==> src/rtl/move_pkg.sv <==
// Shared types and helpers for the move command generator.
// dir_t / mstate_t enums, priority pick and direction-to-mask helpers.
package move_pkg;

    typedef enum logic [2:0] {
        DIR_NONE,
        DIR_UP,
        DIR_DOWN,
        DIR_LEFT,
        DIR_RIGHT
    } dir_t;

    typedef enum logic [1:0] {
        IDLE,
        HOLD,
        REPEAT
    } mstate_t;

    // deb bit order: [0]=up [1]=down [2]=left [3]=right
    function automatic dir_t prio_pick(logic [3:0] deb);
        dir_t d;
        d = DIR_NONE;
        if (deb[0]) begin
            d = DIR_UP;
        end else if (deb[1]) begin
            d = DIR_DOWN;
        end else if (deb[2]) begin
            d = DIR_LEFT;
        end else if (deb[3]) begin
            d = DIR_RIGHT;
        end
        return d;
    endfunction

    function automatic logic [3:0] dir_mask(dir_t d);
        logic [3:0] m;
        m = 4'b0000;
        case (d)
            DIR_UP:    m = 4'b0001;
            DIR_DOWN:  m = 4'b0010;
            DIR_LEFT:  m = 4'b0100;
            DIR_RIGHT: m = 4'b1000;
            default:   m = 4'b0000;
        endcase
        return m;
    endfunction

endpackage

==> src/rtl/move_cmd_gen_if.sv <==
// Button/enable inputs and move pulse outputs of one player's generator.
// master: drives buttons and enable; slave: the generator, drives move_*.
interface move_cmd_gen_if;

    logic btn_up;
    logic btn_down;
    logic btn_left;
    logic btn_right;
    logic enable;
    logic move_up;
    logic move_down;
    logic move_left;
    logic move_right;

    modport master (
        output btn_up,
        output btn_down,
        output btn_left,
        output btn_right,
        output enable,
        input  move_up,
        input  move_down,
        input  move_left,
        input  move_right
    );

    modport slave (
        input  btn_up,
        input  btn_down,
        input  btn_left,
        input  btn_right,
        input  enable,
        output move_up,
        output move_down,
        output move_left,
        output move_right
    );

endinterface

==> src/rtl/button_debounce.sv <==
// Two-flop synchroniser plus stability counter for one raw button.
// Ports: clk, rst (async, active-high), raw (async input), deb (debounced level).
module button_debounce #(
    parameter int DB_CYCLES = 16
) (
    input  logic clk,
    input  logic rst,
    input  logic raw,
    output logic deb
);

    localparam int CW = (DB_CYCLES > 1) ? $clog2(DB_CYCLES) : 1;
    localparam logic [CW-1:0] LAST = CW'(DB_CYCLES - 1);

    logic [1:0]    sync_q;
    logic          deb_q;
    logic          deb_d;
    logic [CW-1:0] cnt_q;
    logic [CW-1:0] cnt_d;

    always_ff @(posedge clk or posedge rst) begin
        if (rst) begin
            sync_q <= 2'b00;
            deb_q  <= 1'b0;
            cnt_q  <= '0;
        end else begin
            sync_q <= {sync_q[0], raw};
            deb_q  <= deb_d;
            cnt_q  <= cnt_d;
        end
    end

    // Any cycle where the synced level agrees with deb restarts the count.
    always_comb begin
        deb_d = deb_q;
        cnt_d = '0;
        if (sync_q[1] != deb_q) begin
            if (cnt_q == LAST) begin
                deb_d = ~deb_q;
            end else begin
                cnt_d = cnt_q + 1'b1;
            end
        end
    end

    assign deb = deb_q;

endmodule

==> src/rtl/move_cmd_gen.sv <==
// Turns four raw buttons into one-cycle, mutually exclusive move pulses.
// Ports: clk, rst (async, active-high), bus (move_cmd_gen_if.slave).
// Macro AUTO_REPEAT_EN: when defined, a held button repeats after
// REPEAT_DELAY then every REPEAT_RATE cycles; otherwise one pulse per press.
module move_cmd_gen
    import move_pkg::*;
#(
    parameter int DB_CYCLES    = 16,
    parameter int REPEAT_DELAY = 64,
    parameter int REPEAT_RATE  = 16
) (
    input  logic          clk,
    input  logic          rst,
    move_cmd_gen_if.slave bus
);

    // Out-of-range timing parameters keep the generator silent.
    localparam bit CFG_OK = (DB_CYCLES >= 1) &&
                            (REPEAT_DELAY >= 2) &&
                            (REPEAT_RATE >= 1);

    logic [3:0] raw;
    logic [3:0] deb;

    assign raw = {bus.btn_right, bus.btn_left,
                  bus.btn_down, bus.btn_up};

    for (genvar i = 0; i < 4; i++) begin : g_db
        button_debounce #(
            .DB_CYCLES(DB_CYCLES)
        ) u_db (
            .clk(clk),
            .rst(rst),
            .raw(raw[i]),
            .deb(deb[i])
        );
    end

    mstate_t    state_q;
    mstate_t    state_d;
    dir_t       dir_q;
    dir_t       dir_d;
    logic       pulse;
    logic       held;
    logic [3:0] move_q;
    logic [3:0] move_d;

`ifdef AUTO_REPEAT_EN
    localparam int TMAX = (REPEAT_DELAY > REPEAT_RATE) ?
                          REPEAT_DELAY : REPEAT_RATE;
    localparam int TW = $clog2(TMAX);
    localparam logic [TW-1:0] T_DELAY = TW'(REPEAT_DELAY - 1);
    localparam logic [TW-1:0] T_RATE  = TW'(REPEAT_RATE - 1);

    logic [TW-1:0] timer_q;
    logic [TW-1:0] timer_d;
    logic [TW-1:0] timer_inc;

    // Saturating increment: the timer parks at all-ones, never wraps.
    assign timer_inc = (&timer_q) ? timer_q : timer_q + 1'b1;
`endif

    // Only the latched button keeps a hold alive.
    assign held = |(deb & dir_mask(dir_q));

    always_ff @(posedge clk or posedge rst) begin
        if (rst) begin
            state_q <= IDLE;
            dir_q   <= DIR_NONE;
            move_q  <= 4'b0000;
`ifdef AUTO_REPEAT_EN
            timer_q <= '0;
`endif
        end else begin
            state_q <= state_d;
            dir_q   <= dir_d;
            move_q  <= move_d;
`ifdef AUTO_REPEAT_EN
            timer_q <= timer_d;
`endif
        end
    end

    always_comb begin
        state_d = state_q;
        dir_d   = dir_q;
        pulse   = 1'b0;
`ifdef AUTO_REPEAT_EN
        timer_d = timer_q;
`endif
        unique case (state_q)
            IDLE: begin
                dir_d = DIR_NONE;
                if (bus.enable && CFG_OK && (|deb)) begin
                    dir_d   = prio_pick(deb);
                    pulse   = 1'b1;
                    state_d = HOLD;
`ifdef AUTO_REPEAT_EN
                    timer_d = '0;
`endif
                end
            end
            HOLD: begin
                if (!bus.enable || !held) begin
                    state_d = IDLE;
                    dir_d   = DIR_NONE;
`ifdef AUTO_REPEAT_EN
                    timer_d = '0;
                end else if (timer_q == T_DELAY) begin
                    pulse   = 1'b1;
                    timer_d = '0;
                    state_d = REPEAT;
                end else begin
                    timer_d = timer_inc;
`endif
                end
            end
`ifdef AUTO_REPEAT_EN
            REPEAT: begin
                if (!bus.enable || !held) begin
                    state_d = IDLE;
                    dir_d   = DIR_NONE;
                    timer_d = '0;
                end else if (timer_q == T_RATE) begin
                    pulse   = 1'b1;
                    timer_d = '0;
                end else begin
                    timer_d = timer_inc;
                end
            end
`endif
            default: begin
                state_d = IDLE;
                dir_d   = DIR_NONE;
            end
        endcase
    end

    // dir_d carries the direction being pulsed on press and repeat alike.
    always_comb begin
        move_d = 4'b0000;
        if (pulse) begin
            move_d = dir_mask(dir_d);
        end
    end

    assign bus.move_up    = move_q[0];
    assign bus.move_down  = move_q[1];
    assign bus.move_left  = move_q[2];
    assign bus.move_right = move_q[3];

endmodule
==> src/flat_wrapper.sv <==
// flat-port wrapper written by rule: the top's interface ports become plain ports
module move_cmd_gen_flat import move_pkg::*;
#(
    parameter int DB_CYCLES    = 16,
    parameter int REPEAT_DELAY = 64,
    parameter int REPEAT_RATE  = 16
)
  (clk, rst, bus_btn_up, bus_btn_down, bus_btn_left, bus_btn_right, bus_enable, bus_move_up, bus_move_down, bus_move_left, bus_move_right);
  move_cmd_gen_if bus_i ();
  input  logic clk;
  input  logic rst;
  input wire logic [$bits(bus_i.btn_up)-1:0] bus_btn_up;
  input wire logic [$bits(bus_i.btn_down)-1:0] bus_btn_down;
  input wire logic [$bits(bus_i.btn_left)-1:0] bus_btn_left;
  input wire logic [$bits(bus_i.btn_right)-1:0] bus_btn_right;
  input wire logic [$bits(bus_i.enable)-1:0] bus_enable;
  output wire logic [$bits(bus_i.move_up)-1:0] bus_move_up;
  output wire logic [$bits(bus_i.move_down)-1:0] bus_move_down;
  output wire logic [$bits(bus_i.move_left)-1:0] bus_move_left;
  output wire logic [$bits(bus_i.move_right)-1:0] bus_move_right;
  assign bus_i.btn_up = bus_btn_up;
  assign bus_i.btn_down = bus_btn_down;
  assign bus_i.btn_left = bus_btn_left;
  assign bus_i.btn_right = bus_btn_right;
  assign bus_i.enable = bus_enable;
  assign bus_move_up = bus_i.move_up;
  assign bus_move_down = bus_i.move_down;
  assign bus_move_left = bus_i.move_left;
  assign bus_move_right = bus_i.move_right;
  move_cmd_gen #(.DB_CYCLES(DB_CYCLES), .REPEAT_DELAY(REPEAT_DELAY), .REPEAT_RATE(REPEAT_RATE)) u_core (.clk(clk), .rst(rst), .bus(bus_i));
endmodule
==> config.mk <==
export PLATFORM = asap7
export DESIGN_NAME = move_cmd_gen_flat
export DESIGN_NICKNAME = d
export VERILOG_FILES = /design/src/rtl/move_pkg.sv /design/src/rtl/move_cmd_gen_if.sv /design/src/rtl/button_debounce.sv /design/src/rtl/move_cmd_gen.sv /design/src/flat_wrapper.sv
export SDC_FILE = /design/constraint.sdc
export NUM_CORES = 1
export LEC_CHECK = 0
export CAP_MARGIN = 20
export CORE_MARGIN = 1
export CORE_UTILIZATION = 55
export CORNER = TC
export DETAILED_ROUTE_END_ITERATION = 8
export DONT_BUFFER_PORTS = 1
export GPL_TIMING_DRIVEN = 1
export PLACE_DENSITY = 0.87
export RECOVER_POWER = 50
export REMOVE_ABC_BUFFERS = 1
export SETUP_SLACK_MARGIN = 20.0
export SLEW_MARGIN = 20
export SYNTH_ARGS = -nofsm -noshare
export SYNTH_HDL_FRONTEND = slang
export SYNTH_SLANG_ARGS = --single-unit
==> constraint.sdc <==
# times in ps, capacitances in fF
create_clock -name clk -period 205 [get_ports clk]
set_input_delay 10.25 -clock clk [delete_from_list [all_inputs] [get_ports clk]]
set_output_delay 10.25 -clock clk [all_outputs]
set_load 1 [all_outputs]
======== Word-level counts from Yosys, hierarchy flattened ========
Index checks and enable logic that the tools add are counted.
operators by class
  bitwise gates (word level) .............. 5
  $add $sub $neg .......................... 4
  magnitude comparators ................... 0
  divide/modulo/power cells ............... 0
  muxes and demuxes ....................... 23
  shift-type cells ........................ 0
  $mul .................................... 0
  eq/ne operators ......................... 19
  reductions and logical operators ........ 12
operators by type and width
  cell                                                  count
  2-to-1 mux 4 bit                                      9
  case mux 4 bit (4 select lines)                       2
  2-to-1 mux 3 bit                                      6
  adder 4 x 1 -> 4 bit (second input constant)          4
  equality test 4 bit (second input constant)           4
  equality test 3 x 2 -> 1 bit (second input constant)  4
  AND reduction 2 bit                                   5
  OR reduction 4 bit                                    2
  equality test 3 x 1 -> 1 bit (second input constant)  2
  equality test 3 bit (second input constant)           2
  case mux 3 bit (2 select lines)                       1
  bitwise AND 4 bit                                     1
  2-to-1 mux 2 bit                                      2
  != test 1 bit                                         4
  != test 2 x 1 -> 1 bit (second input constant)        2
  NOT 1 bit                                             4
  case mux 2 bit (2 select lines)                       1
  equality test 2 x 1 -> 1 bit (second input constant)  1
  logical NOT 1 bit                                     2
  logical NOT 2 bit                                     1
  2-to-1 mux 1 bit                                      2
  logical AND 1 bit                                     1
  logical OR 1 bit                                      1
storage, ports and cells
  register bits ........................... 37
  memories kept ........................... 0
  memory bits (read-only) ................. 0
  latch bits .............................. 0
  output and inout bits ................... 4
  bits in writable memories ............... 0
  input port bits ......................... 7
  logic and storage cells ................. 78

======== Logic depth before layout (Yosys ltp) ========
Gate-level depths: netlist of run 1.
  word-level depth ........................ 11
  gate-level depth with buffers ........... 5
  mapped depth without buffers ............ 4

======== By module ========
A second synthesis of run 1 with hierarchy kept.
second synthesis, totals
  cell total of the unflattened synthesis .. 137
  area total of the unflattened synthesis .. 22.205 um^2
modules (own cells, without submodules)
  module           times used  cells each  sequential area each (um^2)  area each (um^2)
  button_debounce  4           24          2.654                        4.126
  move_cmd_gen     1           41          3.033                        5.701

======== Least setup slack after synthesis of run 1 ========
OpenSTA, ideal clock, no wires.
  path kind ............................... register -> register
  start ................................... register u_core.g_db[0].u_db.deb_q
  end ..................................... register u_core.move_q[2]
  path buffers ............................ 1
  data required time ...................... 185.2 ps
  path slack .............................. -0.3 ps
  library setup time ...................... 19.8 ps
  arrival time ............................ 185.5 ps
  clock period less this slack ............ 205.3 ps
  stages on the path, launching flop included .. 6
  path through ............................ DFFASRHQNx1 -> BUFx6f -> NAND2x1 -> AND5x1 -> OA21x2 -> OA211x2
on the way
  word-level cells in the longest chain between the ends .. 9
  elaborated cells on any way between the ends .. 18
RTL lines
  item                                         line                   text
  start: declaration                           button_debounce.sv:16  logic deb_q;
  start signal: assignment                     button_debounce.sv:24  deb_q <= 1'b0;
  start signal: assignment                     button_debounce.sv:28  deb_q <= deb_d;
  bitwise AND 4 bit                            move_cmd_gen.sv:64     assign held = |(deb & dir_mask(dir_q));
  OR reduction 4 bit                           move_cmd_gen.sv:64
  logical NOT 1 bit                            move_cmd_gen.sv:104    if (!bus.enable || !held) begin
  logical OR 1 bit                             move_cmd_gen.sv:104
  2-to-1 mux 3 bit                             move_cmd_gen.sv:104
  case mux 3 bit (2 select lines)              move_cmd_gen.sv:91     unique case (state_q)
  equality test 3 bit (tied with other cells)  move_pkg.sv:38         case (d)
  case mux 4 bit (4 select lines)              move_pkg.sv:38
  2-to-1 mux 4 bit (*)                         move_cmd_gen.sv:142    if (pulse) begin
  via u_core.move_d[2]                         move_cmd_gen.sv:46     logic [3:0] move_d;
  end signal: assignment                       move_cmd_gen.sv:77     move_q <= move_d;
  end: declaration                             move_cmd_gen.sv:45     logic [3:0] move_q;
The timed path passes the listed nets; every way through them passes the cells marked *.
A chain may end at the register's enable or synchronous reset.

======== Final worst setup path of run 1 ========
  start ................................... register u_core.dir_q[1]
  end ..................................... register u_core.move_q[2]
on the way
  word-level cells in the longest chain between the ends .. 11
  elaborated cells on any way between the ends .. 17
RTL lines
  item                                         line                 text
  start: declaration                           move_cmd_gen.sv:41   dir_t dir_q;
  start signal: assignment                     move_cmd_gen.sv:76   dir_q <= dir_d;
  equality test 3 bit (tied with other cells)  move_pkg.sv:38
  case mux 4 bit (4 select lines)              move_pkg.sv:38
  bitwise AND 4 bit                            move_cmd_gen.sv:64
  OR reduction 4 bit                           move_cmd_gen.sv:64
  logical NOT 1 bit                            move_cmd_gen.sv:104
  logical OR 1 bit                             move_cmd_gen.sv:104
  2-to-1 mux 3 bit (*)                         move_cmd_gen.sv:104
  case mux 3 bit (2 select lines) (*)          move_cmd_gen.sv:91
  equality test 3 bit (tied with other cells)  move_pkg.sv:38
  case mux 4 bit (4 select lines) (*)          move_pkg.sv:38
  2-to-1 mux 4 bit (*)                         move_cmd_gen.sv:142
  via u_core.move_d[2]                         move_cmd_gen.sv:46
Marks and branches as above.

==> summary.md, run 1 <==
| Metric | Value |
|---|---|
| Grt ovf | 0 |
| Max transition margin | 52.4% |
| Main combinational cell family by area after synthesis | simple AND/OR/NAND/NOR gates |
| Compound-Gate Fraction of Synth Area | between 9 and 10% |
| Yosys reg bits | 36 |
| Fin. Hold Viols | 0 |
| Hold_sp | bus_enable |
| Worst-margin pin slew | ~150 ps |
| Critical path class | reg -> reg |
| CP delay by family, top | flip-flops |
| CTS root buf | BUFx2 |
| Insertion delay to the later sink of the worst-skew pair | approximately 50 ps |
| Global-route wire length before repair | about 600 um |
| GRT Total Usage | 6.84% |
| Arrival time at the worst endpoint | between 200 and 250 ps |
| Max IR drop VDD | around 0.0037 V |
| Mapped Cells | between 100 and 150 |
| Via density | around 5.4 |
| Largest net degree at the start of global routing | 37 |
| Reg power frac | between 40% and 50% |
| Leak pwr | 0.0219 uW |
| Synthesis-to-finish area growth | 31.9% |
| Critical path cell sequence | NAND2x1 -> AND5x1 -> OA21x2 -> OA211x2 |
| Finish-stage setup viols | 0 |
| Final worst slack | 1.97 ps |
| CP startpoint kind | flip-flop |
| Crit path time final | 203 ps |
| Switching pwr | between 90 and 100 uW |
| Mapped cell area | approximately 23 um2 |
| Sw frac | a little under 30% |
| Post-synthesis xor/xnor area fraction | approximately 5.7% |
| Adder and majority gate portion of the synthesized area | 0% |
| RSZ-0062 raised after global routing | true |
| DR pass1 iterations | 2 |
| Syn Area/Cell | 0.168 um2 |
| Die X | ~8.4 um |
| Row count | 23 |
| Synth area leaders | DFFASRHQNx1 (61%), XOR2x2 (5.7%), NAND2x1 (4.7%) |
| DR vias | approximately 1500 |
| Core Region | 39.6 um2 |
| Warnings, synthesis | 1 |
| CTS tree | done |
| Post-DRT Antenna Nets | 0 |
| Num CTS Buffers | 5 |
| CTS Sinks | 36 |
| Fmax | approximately 5 GHz |
| Setup_tns | 0 ps |
| Post-synth top area share | roughly 61% |
| Final Wtd Congestion | 0.502 |
| CP max stage delay | 71 ps |
| Final wirelength | around 360 um |
| Clock share of power | around 37% |
| Deepest clock path buffer count | 2 |
| Synth area leader | DFFASRHQNx1 |
| Post-synthesis sequential area ratio | about 60% |
| Die area | 70.6 um2 |
| Post-DP HPWL | about 260 um |
| Synth unique cells | 22 |
| CP max FO | 3 |
| Worst-path clk slew | between 30 and 40 ps |
| Simple-gate share of the synthesized area | 19.5% |
| Iter 0 DRT Violations | 13 |
| Remaining DRCs | 0 |
| CP endpoint kind | flip-flop |
| Port Buf Inserts | 0 |
| Antenna diode count | 0 |
| Max stage delay cell, worst path | DFFASRHQNx1 |
| Total power | between 300 and 400 uW |
| Fin nets | between 200 and 250 |
| Worst path bufs/invs | 0 |
| MaxCap Viol Count | 0 |
| Hold Path Class | in -> reg |
| Reg2reg start | u_core.dir_q[1] |
| Outcome | complete, no violations |
| Crit path from | u_core.dir_q[1] |
| Die Height | ~8.4 um |
| Share of cells above drive strength 1 | about two fifths |
| Power share of the combinational group | roughly 16% |
| H-tree Lvls | 2 |
| Int Pwr | roughly 220 uW |
| Max-slew violation count | 0 |
| Fin Clk Skew | 4.19 ps |
| Initial Utilization | roughly 57% |
| Vias in the first global route | 1447 |
| Pwr dens | around 10000 mW/mm2 |
| Period Utilization, post-route | 99.0% |
| Boundary Pins | 11 |
| Setup WS pre-CTS | approximately 4.4 ps |
| Worst Path Required | around 240 ps |
| WL/cell | ~1.3 um |
[power by group through the flow]
stage	combinational (uW)	clock, uW	sequential [uW]
2_1_floorplan	25.5	0	153
6_report	48.1	115	146
5_1_grt	50.5	122	146
4_1_cts	47.8	116	146
3_3_place_gp	35.9	0	151
3_5_place_dp	37.3	0	151
[final timing paths]
kind                       slack (ps)                            end  depth (start not counted)
setup / recovery                    2               u_core.move_q[2]                          4
hold / removal                      4              u_core.state_q[0]                          3
setup reg to reg                    2               u_core.move_q[2]                          4
hold reg to reg                    44  u_core.g_db[1].u_db.sync_q[1]                          1
max in group asynchronous         148   u_core.g_db[2].u_db.cnt_q[1]                          4
min in group asynchronous          20  u_core.g_db[1].u_db.sync_q[0]                          4
[synthesized netlist by cell type]
| cell | n |
|---|---|
| XOR2x2 | 8 |
| AND4x2 | 1 |
| TIEHIx1 | 1 |
| NAND2x1 | 12 |
| AND3x1 | 11 |
| BUFx6f | 1 |
| OR3x1 | 4 |
| OA211x2 | 3 |
| OAI21x1 | 6 |
| AND2x2 | 11 |
| BUFx3 | 1 |
| OA21x2 | 7 |
| AND4x1 | 1 |
| AO21x1 | 2 |
| AO32x1 | 1 |
| NOR3x1 | 1 |
| OR2x4 | 1 |
| OR5x1 | 1 |
| OR2x2 | 4 |
| INVx1 | 20 |
| AND5x1 | 1 |
| DFFASRHQNx1 | 36 |
[tightest hold or removal path: cells and delay by family]
kind	cells	cell delay (ps)
AOI/OAI and AO/OA	1	26
buffers and inverters	2	37
[layer usage]
| metal | vias to the layer above | GRT usage [%] | wire length [um] |
|---|---|---|---|
| M7 | - | 0 | 0 |
| M6 | 0 | 0 | 0 |
| M5 | 0 | 2.46 | 9 |
| M4 | 11 | 2.82 | 33 |
| M3 | 81 | 16.1 | 207 |
| M2 | 802 | 11.9 | 108 |
| M1 | 566 | - | - |
[metrics by stage]
step	area (um2)	utilization, %	instances	hold slack [ps]
floorplan	23.8	-	167	-0.126
global placement	26.6	67.2	229	-0.0843
detailed placement	26.6	67.2	229	-0.0770
CTS	29.6	74.7	266	3.07
global route	29.7	75.1	268	1.92
finish	29.7	75.1	268	3.60
[layout by cell type (no fill, tap or decap), drive strengths merged]
master	count
NAND2	12
OR3	4
OA211	3
OR5	1
XOR2	8
AO21	2
AND4	2
NOR3	1
AND2	11
OA21	7
DFFASRHQN	36
TIEHI	36
INV	20
OR2	5
AO32	1
OAI21	6
AND5	1
BUF	55
AND3	11
[kinds of logic (layout without fill, tap and decap cells)]
family | count (synthesis) | count (layout)
AO/OA/AOI/OAI | 19 | 19
XOR/XNOR | 8 | 8
flip-flops | 36 | 36
AND/OR/NAND/NOR | 48 | 48
buffers and inverters | 22 | 75
other | 1 | 36
[final cells by class]
cell class              count  area [um2]
clock buffers               8       0.685
tie cells                  36        1.57
flip-flops and latches     36        13.6
well taps                  46        1.34
inverters                  20       0.875
fillers                   180        9.84
repair buffers             47        3.81
multi-input cells          75        7.80
[sequential cells by signal, summed over array words and instances, names as in the netlist]
name,cells
u_core.g_db.u_db.sync_q,8
u_core.g_db.u_db.cnt_q,16
u_core.dir_q,3
u_core.g_db.u_db.deb,4
u_core.state_q,1
u_core.move_q,4
[timing repair]
| item | in CTS | in global routing |
|---|---|---|
| hold buffers | 20 | 0 |
| setup endpoints to repair | 17 | 18 |
| pin swaps | 10 | 4 |
| setup buffers | 9 | 2 |
| endpoints found under the hold margin | 48 | 0 |
| gates resized for setup | 1 | 0 |
No activity file was read; power rests on OpenSTA's default activity.
==> run 2: changes to the inputs <==
Settings changed: SETUP_SLACK_MARGIN 20.0 to default.
==> summary.md, run 2 (synthesis results as in run 1) <==
| Metric | Value |
|---|---|
| Reg2reg start | u_core.dir_q[0] |
| Global-route wire length before repair | 584 um |
| Iter 0 DRT Violations | 9 |
| WL/cell | between 1 and 1.5 um |
| Final Wtd Congestion | ~0.50 |
| Post-DRT Antenna Nets | 0 |
| Final wirelength | 348 um |
| Antenna diode count | 0 |
| Worst Hold Endpoint | u_core.state_q[0] |
| Worst-margin pin slew | between 150 and 200 ps |
| Fillers | 186 |
| DR vias | roughly 1400 |
| Fmax | between 4 and 5 GHz |
| CTS root buf | BUFx2 |
| CP max stage delay | about 74 ps |
| Row count | 23 |
| Insertion delay to the later sink of the worst-skew pair | 52 ps |
| H-tree Lvls | 2 |
| GRT Total Usage | under 10% |
| Share of cells above drive strength 1 | between 30 and 40% |
| Max IR drop VDD | approximately 0.0037 V |
| Die X | between 8 and 9 um |
| Finish-stage setup viols | 0 |
| Setup WS pre-CTS | about 4.4 ps |
| Die Height | roughly 8.4 um |
| Arrival time at the worst endpoint | 243 ps |
| Most frequent cells in the layout | DFFASRHQNx1 (36), TIEHIx1 (36), BUFx2 (28) |
| Hold_sp | bus_enable |
| Biggest regs | u_core.g_db.u_db.cnt_q x16, u_core.g_db.u_db.sync_q x8 |
| Core Region | around 40 um2 |
| Remaining DRCs | 0 |
| RSZ-0062 raised after global routing | true |
| Layout Utilization | between 70% and 80% |
| CP startpoint kind | flip-flop |
| Max transition margin | between 50% and 60% |
| Num CTS Buffers | 5 |
| Largest net degree at the start of global routing | 37 |
| Hold path cells | 3 |
| Max-slew violation count | 0 |
| Setup_tns | 0 ps |
| Max stage delay cell, worst path | DFFASRHQNx1 |
| Critical path cell sequence | INVx1 -> AND5x1 -> OA21x2 -> OA211x2 |
| Hold Path Class | in -> reg |
| Fin nets | ~220 |
| DR pass1 iterations | 2 |
| R2r endpoint | u_core.move_q[2] |
| CP endpoint kind | flip-flop |
| Port Buf Inserts | 0 |
| Final worst slack | between 0.2 and 0.3 ps |
| Boundary Pins | 11 |
| CP max FO | 4 |
| Crit path from | u_core.dir_q[0] |
| Worst-path clk slew | 31 ps |
| Synthesis-to-finish area growth | 27.6% |
| Fin area | between 20 and 30 um2 |
| Fin. Hold Viols | 0 |
| Initial Utilization | a little under three fifths |
| R2R Setup Slk | between 0.2 and 0.3 ps |
| Outcome | complete, no violations |
| MaxCap Viol Count | 0 |
| R2R depth | 4 |
| Post-DP HPWL | around 260 um |
| Period Utilization, post-route | between 90 and 100% |
| Pwr dens | ~11000 mW/mm2 |
| DP Area | around 27 um2 |
| Flip-flop count of the largest register after layout | 16 |
| Critical path class | reg -> reg |
| Worst Path Required | approximately 240 ps |
| Grt ovf | 0 |
| Via density | between 5 and 6 |
| Die area | 70.6 um2 |
| CTS Sinks | 36 |
| Crit path time final | 205 ps |
| Vias in the first global route | around 1400 |
| Most flops, register | u_core.g_db.u_db.cnt_q |
| Deepest clock path buffer count | 2 |
| CTS tree | done |
| Leak pwr | approximately 0.020 uW |
| Fin Clk Skew | 4.35 ps |
[run 2: cell types whose count changed in the layout (fill, tap and decap cells not counted)]
| cell | before | now |
|---|---|---|
| BUFx3 | 26 | 15 |
[run 2: worst max path at each step]
stage / endpoint / cells after the start
2_1_floorplan: u_core.move_q[2] / 4
5_1_grt: u_core.move_q[2] / 4
3_3_place_gp: u_core.move_q[2] / 4
4_1_cts: u_core.move_q[2] / 4
3_5_place_dp: u_core.move_q[2] / 4
6_report: u_core.move_q[2] / 4
[run 2: area by class of cell]
cell class	instances	area, um2	area share [%]
multi-input cells	75	7.80	27.1
well taps	46	1.34	4.66
tie cells	36	1.57	5.47
clock buffers	8	0.685	2.38
inverters	20	0.875	3.04
flip-flops and latches	36	13.6	47.4
repair buffers	36	2.84	9.88
[run 2: where the power goes]
group          switching, uW  internal (uW)  total [uW]  leakage (uW)
clock network           64.6           50.5         115      0.000716
logic                   21.4           23.1        44.5        0.0136
registers               4.78            142         146       0.00557
total                   90.8            215         306        0.0199
[run 2: what timing repair did]
item,in CTS,in global routing
setup buffers,0,0
hold buffers,20,0
endpoints found under the setup margin,0,5
resized for setup,0,1
hold endpoints to repair,48,0
[run 2: worst max-delay path, delay by kind of cell, from the launching register on]
family | cells | cell delay (ps)
flops | 1 | 74
compound gates | 2 | 55
simple gates | 1 | 43
buf+inv | 1 | 19
[run 2: stage by stage]
stage	power (uW)	std cells	hold slack [ps]
detailed placement	188	229	-0.0770
global placement	186	229	-0.0843
floorplan	178	167	-0.126
CTS	306	257	3.07
global route	315	257	1.92
finish	306	257	3.62
[run 2: per-layer routing]
layer | wire [um] | track usage [%] | part of all wire, %
M2 | 108 | 11.5 | 31
M3 | 202 | 15.9 | 58
M4 | 29 | 2.88 | 8.3
M5 | 8 | 2.46 | 2.3
M6 | 0 | 0 | 0
M7 | 0 | 0 | 0
==> run 3: changes to the inputs <==
Settings changed: ABC_AREA from default to 1, CORE_UTILIZATION 55 to 56, PLACE_DENSITY 0.87 to 0.88.
==> summary.md, run 3 <==
| Metric | Value |
|---|---|
| Boundary Pins | 11 |
| Fillers | 170 |
| Final worst slack | -5.50 ps |
| Warnings, synthesis | 1 |
| CTS root buf | BUFx2 |
| CP startpoint kind | flip-flop |
| Share of cells above drive strength 1 | between 30% and 40% |
| Most frequent cells in the layout | DFFASRHQNx1 (36), TIEHIx1 (36), BUFx2 (28) |
| Post-DP HPWL | 246 um |
| DR vias | about 1500 |
| WL/cell | approximately 1.3 um |
| R2R depth | 5 |
| Pwr dens | 9620 mW/mm2 |
| Deepest clock path buffer count | 2 |
| Fmax | roughly 4.8 GHz |
| Core Region | roughly 40 um2 |
| MaxCap Viol Count | 0 |
| M2 WL | roughly 120 um |
| CTS tree | done |
| CP delay by family, top | flip-flops |
| Global-route wire length before repair | 621 um |
| Fin Clk Skew | around 5 ps |
| Failing checks | negative setup slack |
| Worst path bufs/invs | 1 |
| Grt ovf | 0 |
| Syn Area/Cell | roughly 0.16 um2 |
| Most numerous cell in the Yosys netlist | DFFASRHQNx1 |
| CP max stage delay | 86 ps |
| Worst-path clk slew | around 31 ps |
| Async set-reset flop share out of synthesis | 100% |
| Max stage delay cell, worst path | DFFASRHQNx1 |
| Leak pwr | between 0.02 and 0.025 uW |
| Post-synthesis sequential area ratio | a little under three fifths |
| Critical path cell sequence | NAND2x2 -> OA21x2 -> NAND2x2 -> BUFx6f -> NOR2x2 |
| Final wirelength | ~360 um |
| Finish-stage setup viols | 5 |
| RSZ-0062 raised after global routing | true |
| M4 WL post-DR | roughly 36 um |
| Area of the multi-input gates | 8.56 um2 |
| Period Utilization, post-route | 103% |
| Top cells by instance count after synthesis | DFFASRHQNx1 (36), INVx1 (27), NAND2x1 (18) |
| CTS Sinks | 36 |
| Post-Place Cells | about 250 |
| Yosys reg bits | 36 |
| Die Height | 8.52 um |
| Vias in the first global route | ~1400 |
| Antenna diode count | 0 |
| Synth Flop Type | DFFASRHQNx1 |
| Hold path cells | 4 |
| Max transition margin | 53.1% |
| GRT Total Usage | 7.02% |
| Post-Layout Cell Count | between 200 and 300 |
| H-tree Lvls | 2 |
| Register Area | approximately 14 um2 |
| Remaining DRCs | 0 |
| Most flops, register | u_core.g_db.u_db.cnt_q |
| Initial Utilization | roughly three fifths |
| Hold Path Class | in -> reg |
| Post-DRT Antenna Nets | 0 |
| Outcome | finished, violations left |
| CP max FO | 4 |
| Biggest regs | u_core.g_db.u_db.cnt_q x16, u_core.g_db.u_db.sync_q x8 |
| Layout Utilization | about three quarters |
| Synthesis-to-finish area growth | 29.1% |
| Synth area leader | DFFASRHQNx1 |
| Row count | 23 |
| Worst-margin pin slew | about 150 ps |
| Num CTS Buffers | 5 |
| Insertion delay to the later sink of the worst-skew pair | a little over 50 ps |
| Post-synth top area share | approximately 57% |
| Crit path time final | ~210 ps |
| Setup WS pre-CTS | -6.19 ps |
| Critical path class | reg -> reg |
| Max-slew violation count | 0 |
| Synth unique cells | 21 |
| Synth area leaders | DFFASRHQNx1 (57%), NAND2x1 (6.6%), INVx1 (5.0%) |
| Arrival time at the worst endpoint | 246 ps |
| Iter 0 DRT Violations | 52 |
| DR pass1 iterations | 3 |
| Die X | 8.52 um |
| CP endpoint kind | flip-flop |
| CP dominant cell by count | NAND2x2 |
| Stages on worst setup path | 5 |
| Max IR drop VDD | approximately 0.004 V |
| Port Buf Inserts | 0 |
| Flip-flop count of the largest register after layout | 16 |
| M3 wire len | approximately 200 um |
| Mapped Cells | approximately 150 |
| Fin. Hold Viols | 0 |
| Largest net degree at the start of global routing | 37 |
| Worst Path Required | 240 ps |
| Mapped cell area | roughly 24 um2 |
| Fin nets | between 200 and 250 |
| Via density | around 5.4 |
| Final Wtd Congestion | 0.481 |
| Die area | slightly above 70 um2 |
## run 3: changes by cell type after synthesis, moves of 6 or more
cell     previous run  this run
AND2x2             11         5
NAND2x1            12        18
XOR2x2              8         0
OA21x2              7         1
INVx1              20        27
NOR2x1              0        13
## run 3: per-stage QoR
stage | power, uW | area [um2] | hold WS, ps | TNS, ps
floorplan | 172 | 25.2 | -0.126 | 0
global placement | 178 | 27.7 | -0.0849 | -6.14
detailed placement | 180 | 27.7 | -0.0844 | -12.1
CTS | 296 | 30.6 | 2.51 | -2.77
global route | 305 | 30.7 | 1.15 | -37.4
finish | 296 | 30.7 | 3.27 | -16.8
## run 3: layer usage
layer / up-vias / share of wire [%] / global-route usage, %
M4: 11 / 9.9 / 2.92
M7: - / 0 / 0
M6: 0 / 0 / 0
M1: 587 / - / -
M2: 807 / 32 / 13.6
M5: 0 / 2.2 / 2.13
M3: 99 / 56 / 15.5
## run 3: where the power goes
part,internal (uW),switching (uW),total [uW]
Combinational,17.0,20.1,37.1
Sequential,140,4.83,145
Clock,50.5,62.7,113
## run 3: area by class of cell
type / count / area share (%)
tap: 46 / 4.37
tie: 36 / 5.13
timing repair buffer: 41 / 11.1
sequential: 36 / 44.4
inverter: 31 / 4.94
multi-input combinational: 83 / 27.9
clock buffer: 8 / 2.23
## run 3: kinds of logic (layout without fill, tap and decap cells)
logic type / Yosys count / after routing / synth area share (%)
flip-flops: 36 / 36 / 57.4
buffers and inverters: 32 / 80 / 6.74
AND/OR/NAND/NOR: 62 / 62 / 25.5
AO/OA/AOI/OAI: 17 / 17 / 7.54
other: 1 / 36 / 0.184
XOR/XNOR: 4 / 4 / 2.70
## run 3: worst min-delay path, delay by kind of cell
kind,cells,cell delay (ps)
AOI/OAI and AO/OA,1,14
and+or+nand+nor,3,49
## run 3: timing repair
item	in CTS	in global routing
hold buffers	20	0
hold endpoints to repair	44	0
resized for setup	2	3
setup buffers	7	1
endpoints found under the setup margin	8	13
pin swaps	6	12
## run 3: final timing paths
path / from / endpoint / slack (ps)
max in group asynchronous: rst / u_core.g_db[3].u_db.cnt_q[0] / 149
setup / recovery: u_core.g_db[2].u_db.deb / u_core.move_q[0] / -5
min in group asynchronous: rst / u_core.g_db[2].u_db.sync_q[0] / 22
hold reg to reg: u_core.g_db[2].u_db.sync_q[0] / u_core.g_db[2].u_db.sync_q[1] / 42
setup reg to reg: u_core.g_db[2].u_db.deb / u_core.move_q[0] / -5
hold / removal: bus_enable / u_core.dir_q[1] / 3
